File: src/rtl/if_fetch_pkg.sv
// Shared definitions for the IF-stage fetch controller: FSM state encoding,
// default PC increment and reset constants.
package if_fetch_pkg;

  localparam int DEF_PC_STEP = 4;

  typedef logic [1:0] fetch_state_t;

  localparam fetch_state_t S_IDLE  = 2'd0;
  localparam fetch_state_t S_WAIT  = 2'd1;
  localparam fetch_state_t S_HOLD  = 2'd2;
  localparam fetch_state_t S_DRAIN = 2'd3;

  localparam fetch_state_t RST_STATE = S_IDLE;
  localparam logic         RST_VALID = 1'b0;

endpackage

File: src/rtl/fetch_hold_buf.sv
// Capture register for an instruction word and its address, used while the
// IF/ID register is stalled. Clear wins over load.
module fetch_hold_buf #(
  parameter int NB_DATA = 32
) (
  input  logic               i_clk,
  input  logic               i_reset,
  input  logic               i_load,
  input  logic               i_clear,
  input  logic [NB_DATA-1:0] i_instr,
  input  logic [NB_DATA-1:0] i_addr,
  output logic [NB_DATA-1:0] o_instr,
  output logic [NB_DATA-1:0] o_addr
);

  logic [NB_DATA-1:0] instr_q;
  logic [NB_DATA-1:0] addr_q;

  always_ff @(posedge i_clk or negedge i_reset) begin
    if (!i_reset) begin
      instr_q <= '0;
      addr_q  <= '0;
    end else if (i_clear) begin
      instr_q <= '0;
      addr_q  <= '0;
    end else if (i_load) begin
      instr_q <= i_instr;
      addr_q  <= i_addr;
    end
  end

  assign o_instr = instr_q;
  assign o_addr  = addr_q;

endmodule

File: src/rtl/if_fetch_ctrl.sv
// IF-stage fetch controller: issues one instruction read at a time, delivers
// it to IF/ID and drives the PC write port. Optional IF_FETCH_PERF_CNT_EN adds
// a delivered-instruction counter on o_fetch_cnt.
module if_fetch_ctrl
  import if_fetch_pkg::*;
#(
  parameter int NB_DATA = 32,
  parameter int PC_STEP = DEF_PC_STEP
) (
  input  logic               i_clk,
  input  logic               i_reset,
  input  logic [NB_DATA-1:0] i_PC,
  output logic               o_PCwrite,
  output logic [NB_DATA-1:0] o_next_PC,
  input  logic               i_stall,
  input  logic               i_branch_taken,
  input  logic [NB_DATA-1:0] i_branch_target,
  output logic               o_imem_req,
  output logic [NB_DATA-1:0] o_imem_addr,
  input  logic               i_imem_ack,
  input  logic [NB_DATA-1:0] i_imem_data,
  output logic               o_valid,
  output logic [NB_DATA-1:0] o_instr,
  output logic [NB_DATA-1:0] o_fetch_PC
`ifdef IF_FETCH_PERF_CNT_EN
  ,
  output logic [NB_DATA-1:0] o_fetch_cnt
`endif
);

  localparam logic [NB_DATA-1:0] STEP = NB_DATA'(PC_STEP);

  fetch_state_t       state_q, state_d;
  logic [NB_DATA-1:0] addr_q, addr_d;
  logic               valid_q;
  logic [NB_DATA-1:0] instr_q;
  logic [NB_DATA-1:0] fetch_pc_q;

  logic               req;
  logic [NB_DATA-1:0] addr_mux;
  logic               pcwrite;
  logic [NB_DATA-1:0] next_pc;
  logic               deliver;
  logic [NB_DATA-1:0] dlv_instr;
  logic [NB_DATA-1:0] dlv_addr;
  logic               hold_load;
  logic [NB_DATA-1:0] hold_instr;
  logic [NB_DATA-1:0] hold_addr;

  fetch_hold_buf #(
    .NB_DATA (NB_DATA)
  ) u_hold_buf (
    .i_clk   (i_clk),
    .i_reset (i_reset),
    .i_load  (hold_load),
    .i_clear (i_branch_taken),
    .i_instr (i_imem_data),
    .i_addr  (addr_q),
    .o_instr (hold_instr),
    .o_addr  (hold_addr)
  );

  // Redirect is evaluated first in every state so it overrides stall and delivery.
  always_comb begin
    state_d   = state_q;
    addr_d    = addr_q;
    req       = 1'b0;
    addr_mux  = addr_q;
    pcwrite   = 1'b0;
    next_pc   = '0;
    deliver   = 1'b0;
    dlv_instr = '0;
    dlv_addr  = '0;
    hold_load = 1'b0;

    case (state_q)
      S_IDLE: begin
        addr_mux = i_PC;
        if (i_branch_taken) begin
          pcwrite = 1'b1;
          next_pc = i_branch_target;
        end else begin
          req     = 1'b1;
          addr_d  = i_PC;
          state_d = S_WAIT;
        end
      end
      S_WAIT: begin
        req = 1'b1;
        if (i_branch_taken) begin
          pcwrite = 1'b1;
          next_pc = i_branch_target;
          state_d = i_imem_ack ? S_IDLE : S_DRAIN;
        end else if (i_imem_ack) begin
          if (i_stall) begin
            hold_load = 1'b1;
            state_d   = S_HOLD;
          end else begin
            deliver   = 1'b1;
            dlv_instr = i_imem_data;
            dlv_addr  = addr_q;
            state_d   = S_IDLE;
          end
        end
      end
      S_HOLD: begin
        if (i_branch_taken) begin
          pcwrite = 1'b1;
          next_pc = i_branch_target;
          state_d = S_IDLE;
        end else if (!i_stall) begin
          deliver   = 1'b1;
          dlv_instr = hold_instr;
          dlv_addr  = hold_addr;
          state_d   = S_IDLE;
        end
      end
      S_DRAIN: begin
        // The request stays up until memory answers; its data is dropped.
        req = 1'b1;
        if (i_branch_taken) begin
          pcwrite = 1'b1;
          next_pc = i_branch_target;
        end
        if (i_imem_ack) begin
          state_d = S_IDLE;
        end
      end
      default: state_d = S_IDLE;
    endcase

    if (deliver) begin
      pcwrite = 1'b1;
      next_pc = dlv_addr + STEP;
    end
  end

  always_ff @(posedge i_clk or negedge i_reset) begin
    if (!i_reset) begin
      state_q    <= RST_STATE;
      addr_q     <= '0;
      valid_q    <= RST_VALID;
      instr_q    <= '0;
      fetch_pc_q <= '0;
    end else begin
      state_q <= state_d;
      addr_q  <= addr_d;
      valid_q <= deliver;
      if (deliver) begin
        instr_q    <= dlv_instr;
        fetch_pc_q <= dlv_addr;
      end
    end
  end

  // Combinational outputs are forced quiet while reset is held.
  assign o_imem_req  = i_reset & req;
  assign o_imem_addr = i_reset ? addr_mux : '0;
  assign o_PCwrite   = i_reset & pcwrite;
  assign o_next_PC   = i_reset ? next_pc : '0;
  assign o_valid     = valid_q;
  assign o_instr     = instr_q;
  assign o_fetch_PC  = fetch_pc_q;

`ifdef IF_FETCH_PERF_CNT_EN
  logic [NB_DATA-1:0] fetch_cnt_q;

  always_ff @(posedge i_clk or negedge i_reset) begin
    if (!i_reset) begin
      fetch_cnt_q <= '0;
    end else if (deliver) begin
      fetch_cnt_q <= fetch_cnt_q + NB_DATA'(1);
    end
  end

  assign o_fetch_cnt = fetch_cnt_q;
`endif

endmodule

File: config.mk
export PLATFORM = ihp-sg13g2
export DESIGN_NAME = if_fetch_ctrl
export DESIGN_NICKNAME = d
export VERILOG_FILES = /design/src/rtl/if_fetch_pkg.sv /design/src/rtl/fetch_hold_buf.sv /design/src/rtl/if_fetch_ctrl.sv
export SDC_FILE = /design/constraint.sdc
export NUM_CORES = 1
export LEC_CHECK = 0
export BUFFER_PORTS_ARGS = -buffer_cell sg13g2_buf_1
export CORE_MARGIN = 18
export CORE_UTILIZATION = 45
export DETAILED_ROUTE_END_ITERATION = 7
export PLACE_DENSITY = 0.7
export SLEW_MARGIN = 20
export SYNTH_ARGS = -nofsm -noshare
export SYNTH_HDL_FRONTEND = slang
export SYNTH_SLANG_ARGS = --single-unit
export TNS_END_PERCENT = 1
File: constraint.sdc
create_clock -name i_clk -period 2.45 [get_ports i_clk]
set_clock_uncertainty 0.1 [all_clocks]
set_input_delay 0.49 -clock i_clk [delete_from_list [all_inputs] [get_ports i_clk]]
set_output_delay 0.49 -clock i_clk [all_outputs]
set_load 0.02 [all_outputs]
# --- Yosys cells after proc, flatten, opt, wreduce, memory -nomap -nowiden ---
# Cells that the tools add are included.
word_totals:
  reg_bits: 163
  out_inout_bits: 131
  elab_cells: 69
  inputBits: 101
op_classes:
  addsub: 1
  eq_ne: 7
  bitwise: 3
  n_mux: 45
  n_reduce_logical: 6
ops:
  columns: ["op", "n"]
  rows:
  - ["2-to-1 mux 32 bit", 20]
  - ["one-hot mux 32 bit (2 select lines)", 2]
  - ["adder 32 x 3 -> 32 bit (second input constant)", 1]
  - ["2-to-1 mux 2 bit", 8]
  - ["2-to-1 mux 1 bit", 12]
  - ["one-hot mux 2 bit (4 select lines)", 1]
  - ["inequality test 3 bit (second input constant)", 2]
  - ["== test 2 bit (second input constant)", 2]
  - ["inequality test 2 bit (second input constant)", 2]
  - ["one-hot mux 1 bit (2 select lines)", 2]
  - ["AND reduction 4 bit", 1]
  - ["OR reduction 4 bit", 1]
  - ["AND 1 bit", 2]
  - ["== test 2 x 1 -> 1 bit (second input constant)", 1]
  - ["zero test 2 bit", 1]
  - ["AND reduction 2 bit", 1]
  - ["nonzero test 2 bit", 1]
  - ["OR reduction 2 bit", 1]
  - ["NOT 1 bit", 1]

# --- Depth between registers and ports, before layout ---
# Gate-level depths: netlist of run 1.
logic_depth:
  word_depth: 7
  mapped_depth: 12
  mapped_depth_nobuf: 7

# --- Hierarchy ---
# A second synthesis of run 1 with hierarchy kept.
unflattened:
  cells_unflattened: 984
  hier_area_um2: 16178.4
modules_own_cells:
  columns: ["module", "n_inst", "area_per_inst_um2", "cells_per_inst"]
  rows:
  - ["if_fetch_ctrl", 1, 10570.1, 707]
  - ["fetch_hold_buf", 1, 5608.3, 277]

# --- Worst setup path after synthesis of run 1 ---
# Ideal clock, no wire load.
synth_timing:
  path_type: "input-to-output"
  startpoint: "input i_branch_taken"
  endpoint: "output o_next_PC[31]"
  stages: 11
  n_path_buf: 4
  setup_slack_ps: -46
  required_time_ps: 1860
  arrival_ps: 1906
  path_cell_list: "or2_1 > buf_2 > or2_1 > buf_4 > o21ai_1 > buf_1 > nand4_1 > buf_2 > nor4_2 > nor2_1 > nor4_1"
synth_between:
  elab_chain_cells: 5
synth_lines:
  columns: ["element", "line", "text"]
  rows:
  - ["from (decl)", "if_fetch_ctrl.sv:16", "input logic i_branch_taken,"]
  - ["2-to-1 mux 32 bit (on tied branches)", "if_fetch_ctrl.sv:107, if_fetch_ctrl.sv:90", null]
  - ["one-hot mux 32 bit (2 select lines)", "if_fetch_ctrl.sv:76", "case (state_q)"]
  - ["adder 32 x 3 -> 32 bit", "if_fetch_ctrl.sv:134", "next_pc = dlv_addr + STEP;"]
  - ["2-to-1 mux 32 bit (*)", "if_fetch_ctrl.sv:132", "if (deliver) begin"]
  - ["2-to-1 mux 32 bit (*)", "if_fetch_ctrl.sv:160", "assign o_next_PC = i_reset ? next_pc : '0;"]
  - ["to (decl)", "if_fetch_ctrl.sv:14", "output logic [NB_DATA-1:0] o_next_PC,"]
# Every way passes the cells marked *; elsewhere a longest branch is shown, timed or not. The select of a mux whose other input is x is not followed.

# --- Final worst setup path of run 1 ---
layout_timing:
  startpoint: "input i_branch_taken"
  endpoint: "output o_next_PC[30]"
# The elaborated chain is that of the path after synthesis.

==> results of run 1 <==
## Yosys cell counts, drive strengths merged
library cell / number
nor2b: 4
or2: 5
a22oi: 126
dfrbpq: 163
nand4: 15
mux2: 16
nor3: 10
o21ai: 126
or3: 13
xnor2: 8
and2: 12
and3: 5
nor2: 17
a21oi: 58
inv: 147
xor2: 4
or4: 3
a221oi: 3
buf: 87
nand3b: 3
nand2: 101
nor4: 8
nand3: 21
a21o: 14
nand2b: 7
## cell families after synthesis
logic type | count (synthesis) | share of synthesized area, %
and+or+nand+nor | 224 | 13.0
AOI/OAI and AO/OA | 327 | 21.4
buffers and inverters | 234 | 10.1
muxes | 16 | 1.91
DFF | 163 | 52.4
xor gates and xnor gates | 12 | 1.14
## metal layers
layer,GRT usage [%],wire length (um)
Metal5,0,0
Metal4,0,1340
Metal3,16.9,17400
Metal2,25.2,19200
## cell type report
cell class,instances,area (um2),share of cell area [%]
Sequential cell,163,7990,40.2
Multi-Input combinational cell,579,5800,29.2
Timing Repair Buffer,464,3750,18.9
Clock buffer,49,1500,7.57
Inverter,147,800,4.03
Clock inverter,3,16.3,0.0822
## power by group
part | internal (mW) | total [mW] | switching (mW)
combinational | 0.691 | 1.89 | 1.20
sequential | 4.67 | 5.00 | 0.329
clock | 1.94 | 2.82 | 0.881
## worst max-delay path: cells and delay by family
kind	cells	cell delay [ps]
AO/OA/AOI/OAI	1	120
buffers and inverters	5	500
multiplexers	1	160
AND/OR/NAND/NOR	5	840
## what timing repair did
action,4_1_cts,5_1_grt
gates resized for setup,41,17
pin swaps,27,23
setup buffers,6,4
endpoints found under the setup margin,32,32
endpoints found under the hold margin,0,0
## final timing paths
check,start,endpoint,slack (ps)
worst max-delay path,i_branch_taken,o_next_PC[30],-250
worst min-delay path,i_PC[24],addr_q[24],190
worst max register to register,state_q[1],o_instr[9],530
worst min register to register,o_instr[5],o_instr[5],190
max in group asynchronous,i_reset,u_hold_buf.o_instr[27],840
min in group asynchronous,i_reset,o_fetch_PC[23],270
## registers in the layout, indices dropped and copies added, names as in the netlist
signal / cells
o_valid: 1
addr_q: 32
state_q: 2
u_hold_buf.o_instr: 32
u_hold_buf.o_addr: 32
o_instr: 32
o_fetch_PC: 32
## metrics by stage
stage / setup TNS, ps / util [%] / std cells / total power [mW]
2_1_floorplan: -22.9 / - / 976 / 6.10
3_3_place_gp: -4170 / 54.1 / 1343 / 6.88
3_5_place_dp: -5160 / 54.1 / 1343 / 6.92
4_1_cts: -3350 / 59.3 / 1401 / 9.76
5_1_grt: -7830 / 59.7 / 1405 / 10.1
6_report: -4140 / 59.7 / 1405 / 9.72
==> impl_metrics.tcl, run 1 <==
set metrics [dict create \
    outcome "complete, but fails checks" \
    violations "fanout limit, setup timing" \
    clockBufferDepth 3 \
    dpl.hpwl_um 30900 \
    die_w_um 220 \
    gr-total-overflow 0 \
    placed_area_um2 18000 \
    tightest_slew_ps 353 \
    initial_core_util_pct 45.8 \
    fin_nets 1505 \
    synth_cells 976 \
    core_area_um2 33300 \
    postLayoutCellArea_um2 19900 \
    maxCapViolCount 0 \
    vias 8318 \
    cp_max_fo 7 \
    hp-class "in2reg" \
    die_h_um 220 \
    yosysSeqAreaShare_pct 52.4 \
    drc_errors 0 \
    numPortBuffers 231 \
    ctsHoldBuffers 0 \
    critPathLaunchType "input port" \
    cpPeakStageDelay_ps 210 \
    nFillCells 1811 \
    p_leak_nw 954 \
    nWellTaps 0 \
    drive_above_1_share_pct 9.75 \
    synth.avg_cell_area_um2 15.6 \
    firstDrtPassIters 5 \
    finalSetupViolations 26 \
    crit_top_cell "buf_8" \
    drv_fanout 1 \
    powerDensity_nw_per_um2 489 \
    critPathSlowestCell "nor4_2" \
    yosysUniqueCellTypes 32 \
    routed_via_density 5.92 \
    antenna_cells 0 \
    routed_wl_um 38000 \
    relSlewSlack_pct 85.9 \
    syn_nets 1077 \
    h-tree-depth 5 \
    num_io_pins 232 \
    yosys.area.top_type_share_pct 52.4 \
    grt_max_degree 17 \
    wl_per_cell_um 27.0 \
    crit_required_ps 1860 \
    yosysWarningCount 1 \
    drt-initial-drc-count 453 \
    grt_pass1_wl_um 57600 \
    grt_pass1_vias 8374 \
    path_clk_slew_ps 20 \
    syn_area_um2 15200 \
    final_cell_mix "395 x buf_1, 161 x dfrbpq_1, 150 x inv_1" \
    synth-seq-cells 163 \
    dieArea_um2 48400 \
    post-route-period-util_pct 110 \
    setup_ws_ps -253 \
    crit_path_end_kind "output pin" \
    crit_chain "buf_1, or2_1, buf_4, buf_8, or3_1, a22oi_1, nand4_1, nor4_2, buf_2, mux2_1, and3_1, buf_8" \
    rows 48 \
    peakVddDrop_v 0.00600 \
    maxSlewViolCount 0 \
    clock.fmax_mhz 370 \
    track_usage_pct 10.3 \
    cts-root-buf "buf_8" \
    yosysTopAreaCell "dfrbpq_1" \
    clock_sinks 163 \
    dp_slack_ps -271 \
    netlist_top_cells_area "dfrbpq_1 52%, a22oi_1 9.0%, o21ai_1 7.5%, inv_1 5.3%, nand2_1 4.8%" \
    insertion_delay_ps 370 \
    grt_antenna_before_repair 0 \
    place.gp.congestion 0.571 \
    rsz0062_at_grt "yes" \
    min_period_ps 2700 \
    crit_type "in2out" \
    cp.arrival_ps 2110 \
    whs_ps 193 \
    final_common_cell "buf_1" \
    postRouteAntennaNets 0 \
    worstRegToRegCells 14 \
    syn_to_final_growth_pct 30.3 \
    hold_path_depth 3 \
    cts_buffers 49 \
    hold_viol 0 \
    cts_tree "done" \
]
Power figures use the tool's default switching activity.
==> run 2, diff against run 1 <==
--- a/config.mk
+++ b/config.mk
@@ -9,9 +9,10 @@
 export CORE_MARGIN = 18
 export CORE_UTILIZATION = 45
 export DETAILED_ROUTE_END_ITERATION = 7
-export PLACE_DENSITY = 0.7
+export PLACE_DENSITY = 0.69
 export SLEW_MARGIN = 20
 export SYNTH_ARGS = -nofsm -noshare
 export SYNTH_HDL_FRONTEND = slang
+export SYNTH_HIERARCHICAL = 1
 export SYNTH_SLANG_ARGS = --single-unit
 export TNS_END_PERCENT = 1
==> run 2 against run 1 <==
The run still ends with fanout limit, setup timing unresolved. Die area rose by 5.2%. Wire length is 4.1% higher. Power down 0.71%. Maximum frequency up 0.74%. Area after synthesis rose by 6.2%. Sequential power down 1%. Critical endpoint is now o_next_PC[15]. Flip-flop and latch count unchanged.
==> impl_metrics.tcl, run 2 <==
set metrics [dict create \
    synth-seq-cells 163 \
    die_w_um 226 \
    instances_no_fill 1427 \
    tightest_slew_ps 513 \
    dpl.hpwl_um 31500 \
    firstDrtPassIters 5 \
    outcome "complete, but fails checks" \
    final.setup.tns_ps -3800 \
    die_h_um 226 \
    yosysMostFrequentCell "dfrbpq_1" \
    relSlewSlack_pct 79.5 \
    grt_use_metal3_pct 16.1 \
    antenna_cells 0 \
    hold_path_depth 3 \
    crit_path_end_kind "output pin" \
    yosys.area.top_type_share_pct 49.4 \
    p_switching_mw 2.39 \
    drive_above_1_share_pct 13.0 \
    insertion_delay_ps 370 \
    setup_ws_ps -234 \
    power_mw 9.65 \
    globalRoutemetal4Util_pct 0.310 \
    wl_per_cell_um 27.7 \
    place.gp.congestion 0.543 \
    yosysTopAreaCell "dfrbpq_1" \
    crit_type "in2out" \
    cp_max_fo 8 \
    syn_to_final_growth_pct 26.8 \
    vias 8542 \
    maxSlewViolCount 0 \
    h-tree-depth 5 \
    p_int_mw 7.26 \
    yosysWarningCount 4 \
    critPathLaunchType "input port" \
    dp.cells 1360 \
    synthTopCellsByCount "163 x dfrbpq_1, 142 x nand2_1, 108 x o21ai_1, 70 x a21oi_1" \
    grt_pass1_wl_um 60400 \
    pwr-share-clk_pct 29.3 \
    fin_nets 1527 \
    drt-initial-drc-count 508 \
    worstRegToRegCells 6 \
    clock_sinks 163 \
    crit_required_ps 1860 \
    seqPwrFrac_pct 51.2 \
    gr-total-overflow 0 \
    post-route-period-util_pct 110 \
    initial_core_util_pct 46.2 \
    clockBufferDepth 3 \
    grt_antenna_before_repair 0 \
    powerDensity_nw_per_um2 470 \
    yosysSeqAreaShare_pct 49.4 \
    clock.fmax_mhz 373 \
    use_metal2_pct 25.1 \
    final_common_cell "buf_1" \
    core_area_um2 35000 \
    path_clk_slew_ps 30 \
    grt_pass1_vias 8714 \
    nWellTaps 0 \
    syn_area_um2 16200 \
    power_frac_comb_pct 19.5 \
    p_leak_nw 1030 \
    postRouteAntennaNets 0 \
    numPortBuffers 231 \
    min_period_ps 2680 \
    rsz0062_at_grt "yes" \
    hold_viol 0 \
    final_util_pct 58.6 \
    netlist_top_cells_area "dfrbpq_1 49%, nand2_1 6.4%, o21ai_1 6.1%, a21oi_2 5.0%, a22oi_1 4.3%" \
    p_sw_share_pct 24.7 \
    routed_wl_um 39500 \
    track_usage_pct 10.1 \
    peakVddDrop_v 0.00976 \
    drc_errors 0 \
    dieArea_um2 50900 \
    grt_max_degree 17 \
    ys.flop_type "dfrbpq_1" \
    synth_cells 984 \
    num_io_pins 232 \
    violations "fanout limit, setup timing" \
    ctsHoldBuffers 0 \
    yosysUniqueCellTypes 30 \
    final_cell_mix "415 x buf_1, 161 x dfrbpq_1, 142 x nand2_1" \
    cp.arrival_ps 2090 \
    hp-class "in2reg" \
    maxCapViolCount 0 \
    cts-root-buf "buf_8" \
    cts_tree "done" \
    dp_slack_ps -279 \
    syn_nets 1085 \
    routed_via_density 5.99 \
    finalSetupViolations 25 \
    synth.avg_cell_area_um2 16.4 \
    rows 49 \
    top_usage_layer "Metal2" \
    cts_buffers 49 \
    drv_fanout 1 \
]
==> run 2: timing repair <==
action / 4_1_cts / 5_1_grt
gates cloned: 0 / 0
setup buffers: 8 / 7
endpoints found under the setup margin: 32 / 31
resized for setup: 43 / 9
pin swaps: 32 / 21
==> run 2: per-layer routing <==
layer   share of wire [%]  wire (um)
Metal5                  0          0
Metal3                 44      17400
Metal2                 52      20700
Metal4                3.7       1460
==> run 2: cells by family (layout without fill, tap and decap cells) <==
kind of cell / Yosys count / in the layout / synth area share (%)
simple gates: 315 / 315 / 16.4
compound gates: 306 / 306 / 19.9
flops: 163 / 163 / 49.4
buf+inv: 152 / 595 / 9.36
mux: 27 / 27 / 3.03
xor+xnor: 21 / 21 / 1.88
==> run 2: area by class of cell <==
type | count | area, um2
fill | 1935 | 14500
sequential | 163 | 7990
multi-input combinational | 669 | 6800
timing repair buffer | 474 | 3830
clock buffer | 49 | 1500
inverter | 69 | 377
clock inverter | 3 | 16.3
==> run 2: power groups by stage <==
| stage | sequential (mW) | combinational [mW] | clock (mW) |
|---|---|---|---|
| finish | 4.94 | 1.88 | 2.83 |
| global route | 5.01 | 2.06 | 2.97 |
| CTS | 4.95 | 1.89 | 2.84 |
| detailed placement | 4.98 | 1.86 | 0 |
| global placement | 4.95 | 1.85 | 0 |
| floorplan | 5.14 | 0.919 | 0 |
==> run 2: metrics by stage <==
step                      hold slack, ps  area (um2)
after floorplan                      171       16200
after global placement               186       18600
after detailed placement             187       18600
after CTS                            162       20400
after global routing                 128       20500
final                                188       20500
==> run 2: path summary, 6_finish.rpt <==
check	slack (ps)	endpoint	startpoint
min	190	addr_q[28]	i_PC[28]
max	-230	o_next_PC[15]	i_imem_ack
max in group asynchronous	760	addr_q[3]	i_reset
max reg2reg	420	addr_q[0]	state_q[1]
min reg2reg	190	o_instr[22]	o_instr[22]
min in group asynchronous	300	o_instr[6]	i_reset
==> run 2: critical path, stage by stage <==
cell	delay, ps
buf_1	60
nor2b_2	130
buf_8	100
buf_1	80
nand4_1	130
a22oi_1	170
buf_2	130
nand4_1	160
buf_1	110
buf_4	80
nor3_1	110
xor2_1	150
a21oi_1	80
buf_1	120
==> run 3, diff against run 2 <==
==> constraint.sdc (replaced) <==
create_clock -name i_clk -period 2.7 [get_ports i_clk]
set_clock_uncertainty 0.1 [all_clocks]
set_input_delay 0.54 -clock i_clk [delete_from_list [all_inputs] [get_ports i_clk]]
set_output_delay 0.54 -clock i_clk [all_outputs]
set_load 0.02 [all_outputs]
==> run 3 against run 2 <==
The run still ends with fanout limit, setup timing unresolved. Die area stayed put. First-iteration DRC count is 19% lower. Count of clock-buffer cells in the layout stayed put. Largest power group unchanged. Highest routed layer is now Metal5.
==> impl_metrics.tcl, run 3 (synthesized netlist as in run 2, its figures left out) <==
set metrics [dict create \
    critPathSlowestCell "xor2_1" \
    insertion_delay_ps 370 \
    place.gp.congestion 0.544 \
    grt_max_degree 17 \
    rows 49 \
    relSlewSlack_pct 87.7 \
    h-tree-depth 5 \
    clock_sinks 163 \
    grt_pass1_wl_um 59900 \
    grt_antenna_before_repair 0 \
    crit_top_cell "buf_2" \
    die_w_um 226 \
    power_frac_comb_pct 19.4 \
    ctsHoldBuffers 0 \
    p_switching_mw 2.16 \
    wl_per_cell_um 28.4 \
    cpPeakStageDelay_ps 200 \
    cts-root-buf "buf_8" \
    post-route-period-util_pct 102 \
    cp_max_fo 6 \
    antenna_cells 0 \
    grt_pass1_vias 8608 \
    dpl.hpwl_um 31300 \
    vias 8399 \
    seqPwrFrac_pct 51.2 \
    dieArea_um2 50900 \
    drc_errors 0 \
    min_period_ps 2760 \
    p_int_mw 6.58 \
    crit_path_end_kind "output pin" \
    core_area_um2 35000 \
    routed-wl-metal3_um 17400 \
    pwr-share-clk_pct 29.4 \
    tightest_slew_ps 309 \
    drv_fanout 1 \
    firstDrtPassIters 4 \
    peakVddDrop_v 0.00770 \
    maxSlewViolCount 0 \
    gr-total-overflow 0 \
    drt-metal2-wl_um 21400 \
    fin_nets 1497 \
    rsz0062_at_grt "yes" \
    finalSetupViolations 5 \
    clockBufferDepth 3 \
    setup_ws_ps -64.8 \
    routed_via_density 6.01 \
    cp.arrival_ps 2120 \
    cp.buffers_inverters 5 \
    drt-initial-drc-count 412 \
    syn_to_final_growth_pct 25.4 \
    crit_family "simple AND/OR/NAND/NOR gates" \
    p_sw_share_pct 24.7 \
    initial_core_util_pct 46.2 \
    crit_chain "buf_2, nor2_2, buf_2, nand4_1, a22oi_1, nand4_1, buf_4, buf_8, nor4_2, xor2_1, a21oi_1, buf_2" \
    cts_tree "done" \
    hp-class "reg2reg" \
    cts_buffers 49 \
    critPathLaunchType "input port" \
    path_clk_slew_ps 30 \
    outcome "complete, but fails checks" \
    die_h_um 226 \
    whs_ps 194 \
    violations "fanout limit, setup timing" \
    crit_type "in2out" \
    routed_wl_um 39700 \
    clock.fmax_mhz 362 \
    p_leak_nw 1040 \
    drive_above_1_share_pct 14.5 \
    maxCapViolCount 0 \
    postRouteAntennaNets 0 \
    nWellTaps 0 \
    track_usage_pct 10.1 \
    powerDensity_nw_per_um2 431 \
    wl_metal4_um 905 \
    hold_viol 0 \
    power_mw 8.74 \
    crit_required_ps 2060 \
    final_common_cell "buf_1" \
    num_io_pins 232 \
    final_cell_mix "375 x buf_1, 162 x dfrbpq_1, 142 x nand2_1" \
    numPortBuffers 231 \
]
## run 3: cell types whose count changed in the layout (fill, tap and decap cells not counted), sizes merged
| cell | delta |
|---|---|
| buf | -30 |
## run 3: metal layers
layer   part of all wire (%)  global-route usage [%]  vias to the layer above
Metal2                    54                    25.5                     3934
Metal5                 0.045                       0                        -
Metal1                     -                       -                     4325
Metal3                    44                    15.9                      138
Metal4                   2.3                   0.164                        2
## run 3: worst reg2reg max path, stage by stage, from the launching register on
cell      delay (ps)
dfrbpq_2         210
nor2b_2          130
buf_8             90
buf_8             80
and3_2           210
buf_4            160
nor2_1            50
inv_1            150
buf_2            190
buf_2            170
buf_2            120
buf_1            160
o21ai_1           80
## run 3: path summary, 6_finish.rpt
| path | start | endpoint | slack [ps] | cells after the start |
|---|---|---|---|---|
| setup / recovery | i_stall | o_next_PC[25] | -60 | 12 |
| hold / removal | o_instr[27] | o_instr[27] | 190 | 2 |
| setup reg to reg | state_q[0] | o_fetch_PC[31] | 680 | 12 |
| hold reg to reg | o_instr[27] | o_instr[27] | 190 | 2 |
| max in group asynchronous | i_reset | o_fetch_PC[8] | 870 | 6 |
| min in group asynchronous | i_reset | u_hold_buf/o_instr[1] | 430 | 1 |
## run 3: what timing repair did
action / CTS / global route
pin swaps: 17 / 61
setup buffers: 5 / 22
setup endpoints to repair: 30 / 30
resized for setup: 20 / 53
## run 3: area by class of cell
class	count	area, um2
multi-input cells	669	6860
repair buffers	444	3530
clock buffers	49	1500
clock inverters	3	16.3
fillers	1920	14700
inverters	69	381
flip-flops and latches	163	7990
## run 3: metrics by stage
stage / area (um2) / util (%) / worst slack [ps] / instances / setup TNS [ps]
after global routing: 20300 / 57.9 / -146 / 1397 / -2210
after CTS: 19900 / 56.9 / -23.2 / 1375 / -135
after global placement: 18300 / 52.1 / -21.1 / 1318 / -47.2
after floorplan: 16200 / - / 278 / 984 / 0
after detailed placement: 18300 / 52.1 / -75.3 / 1318 / -507
final: 20300 / 57.9 / -64.8 / 1397 / -128
## run 3: power groups by stage
stage               sequential (mW)  clock, mW  combinational (mW)
floorplan                      4.66          0               0.834
finish                         4.48       2.57                1.70
detailed placement             4.51          0                1.68
global route                   4.54       2.70                1.87
global placement               4.50          0                1.67
CTS                            4.48       2.58                1.71
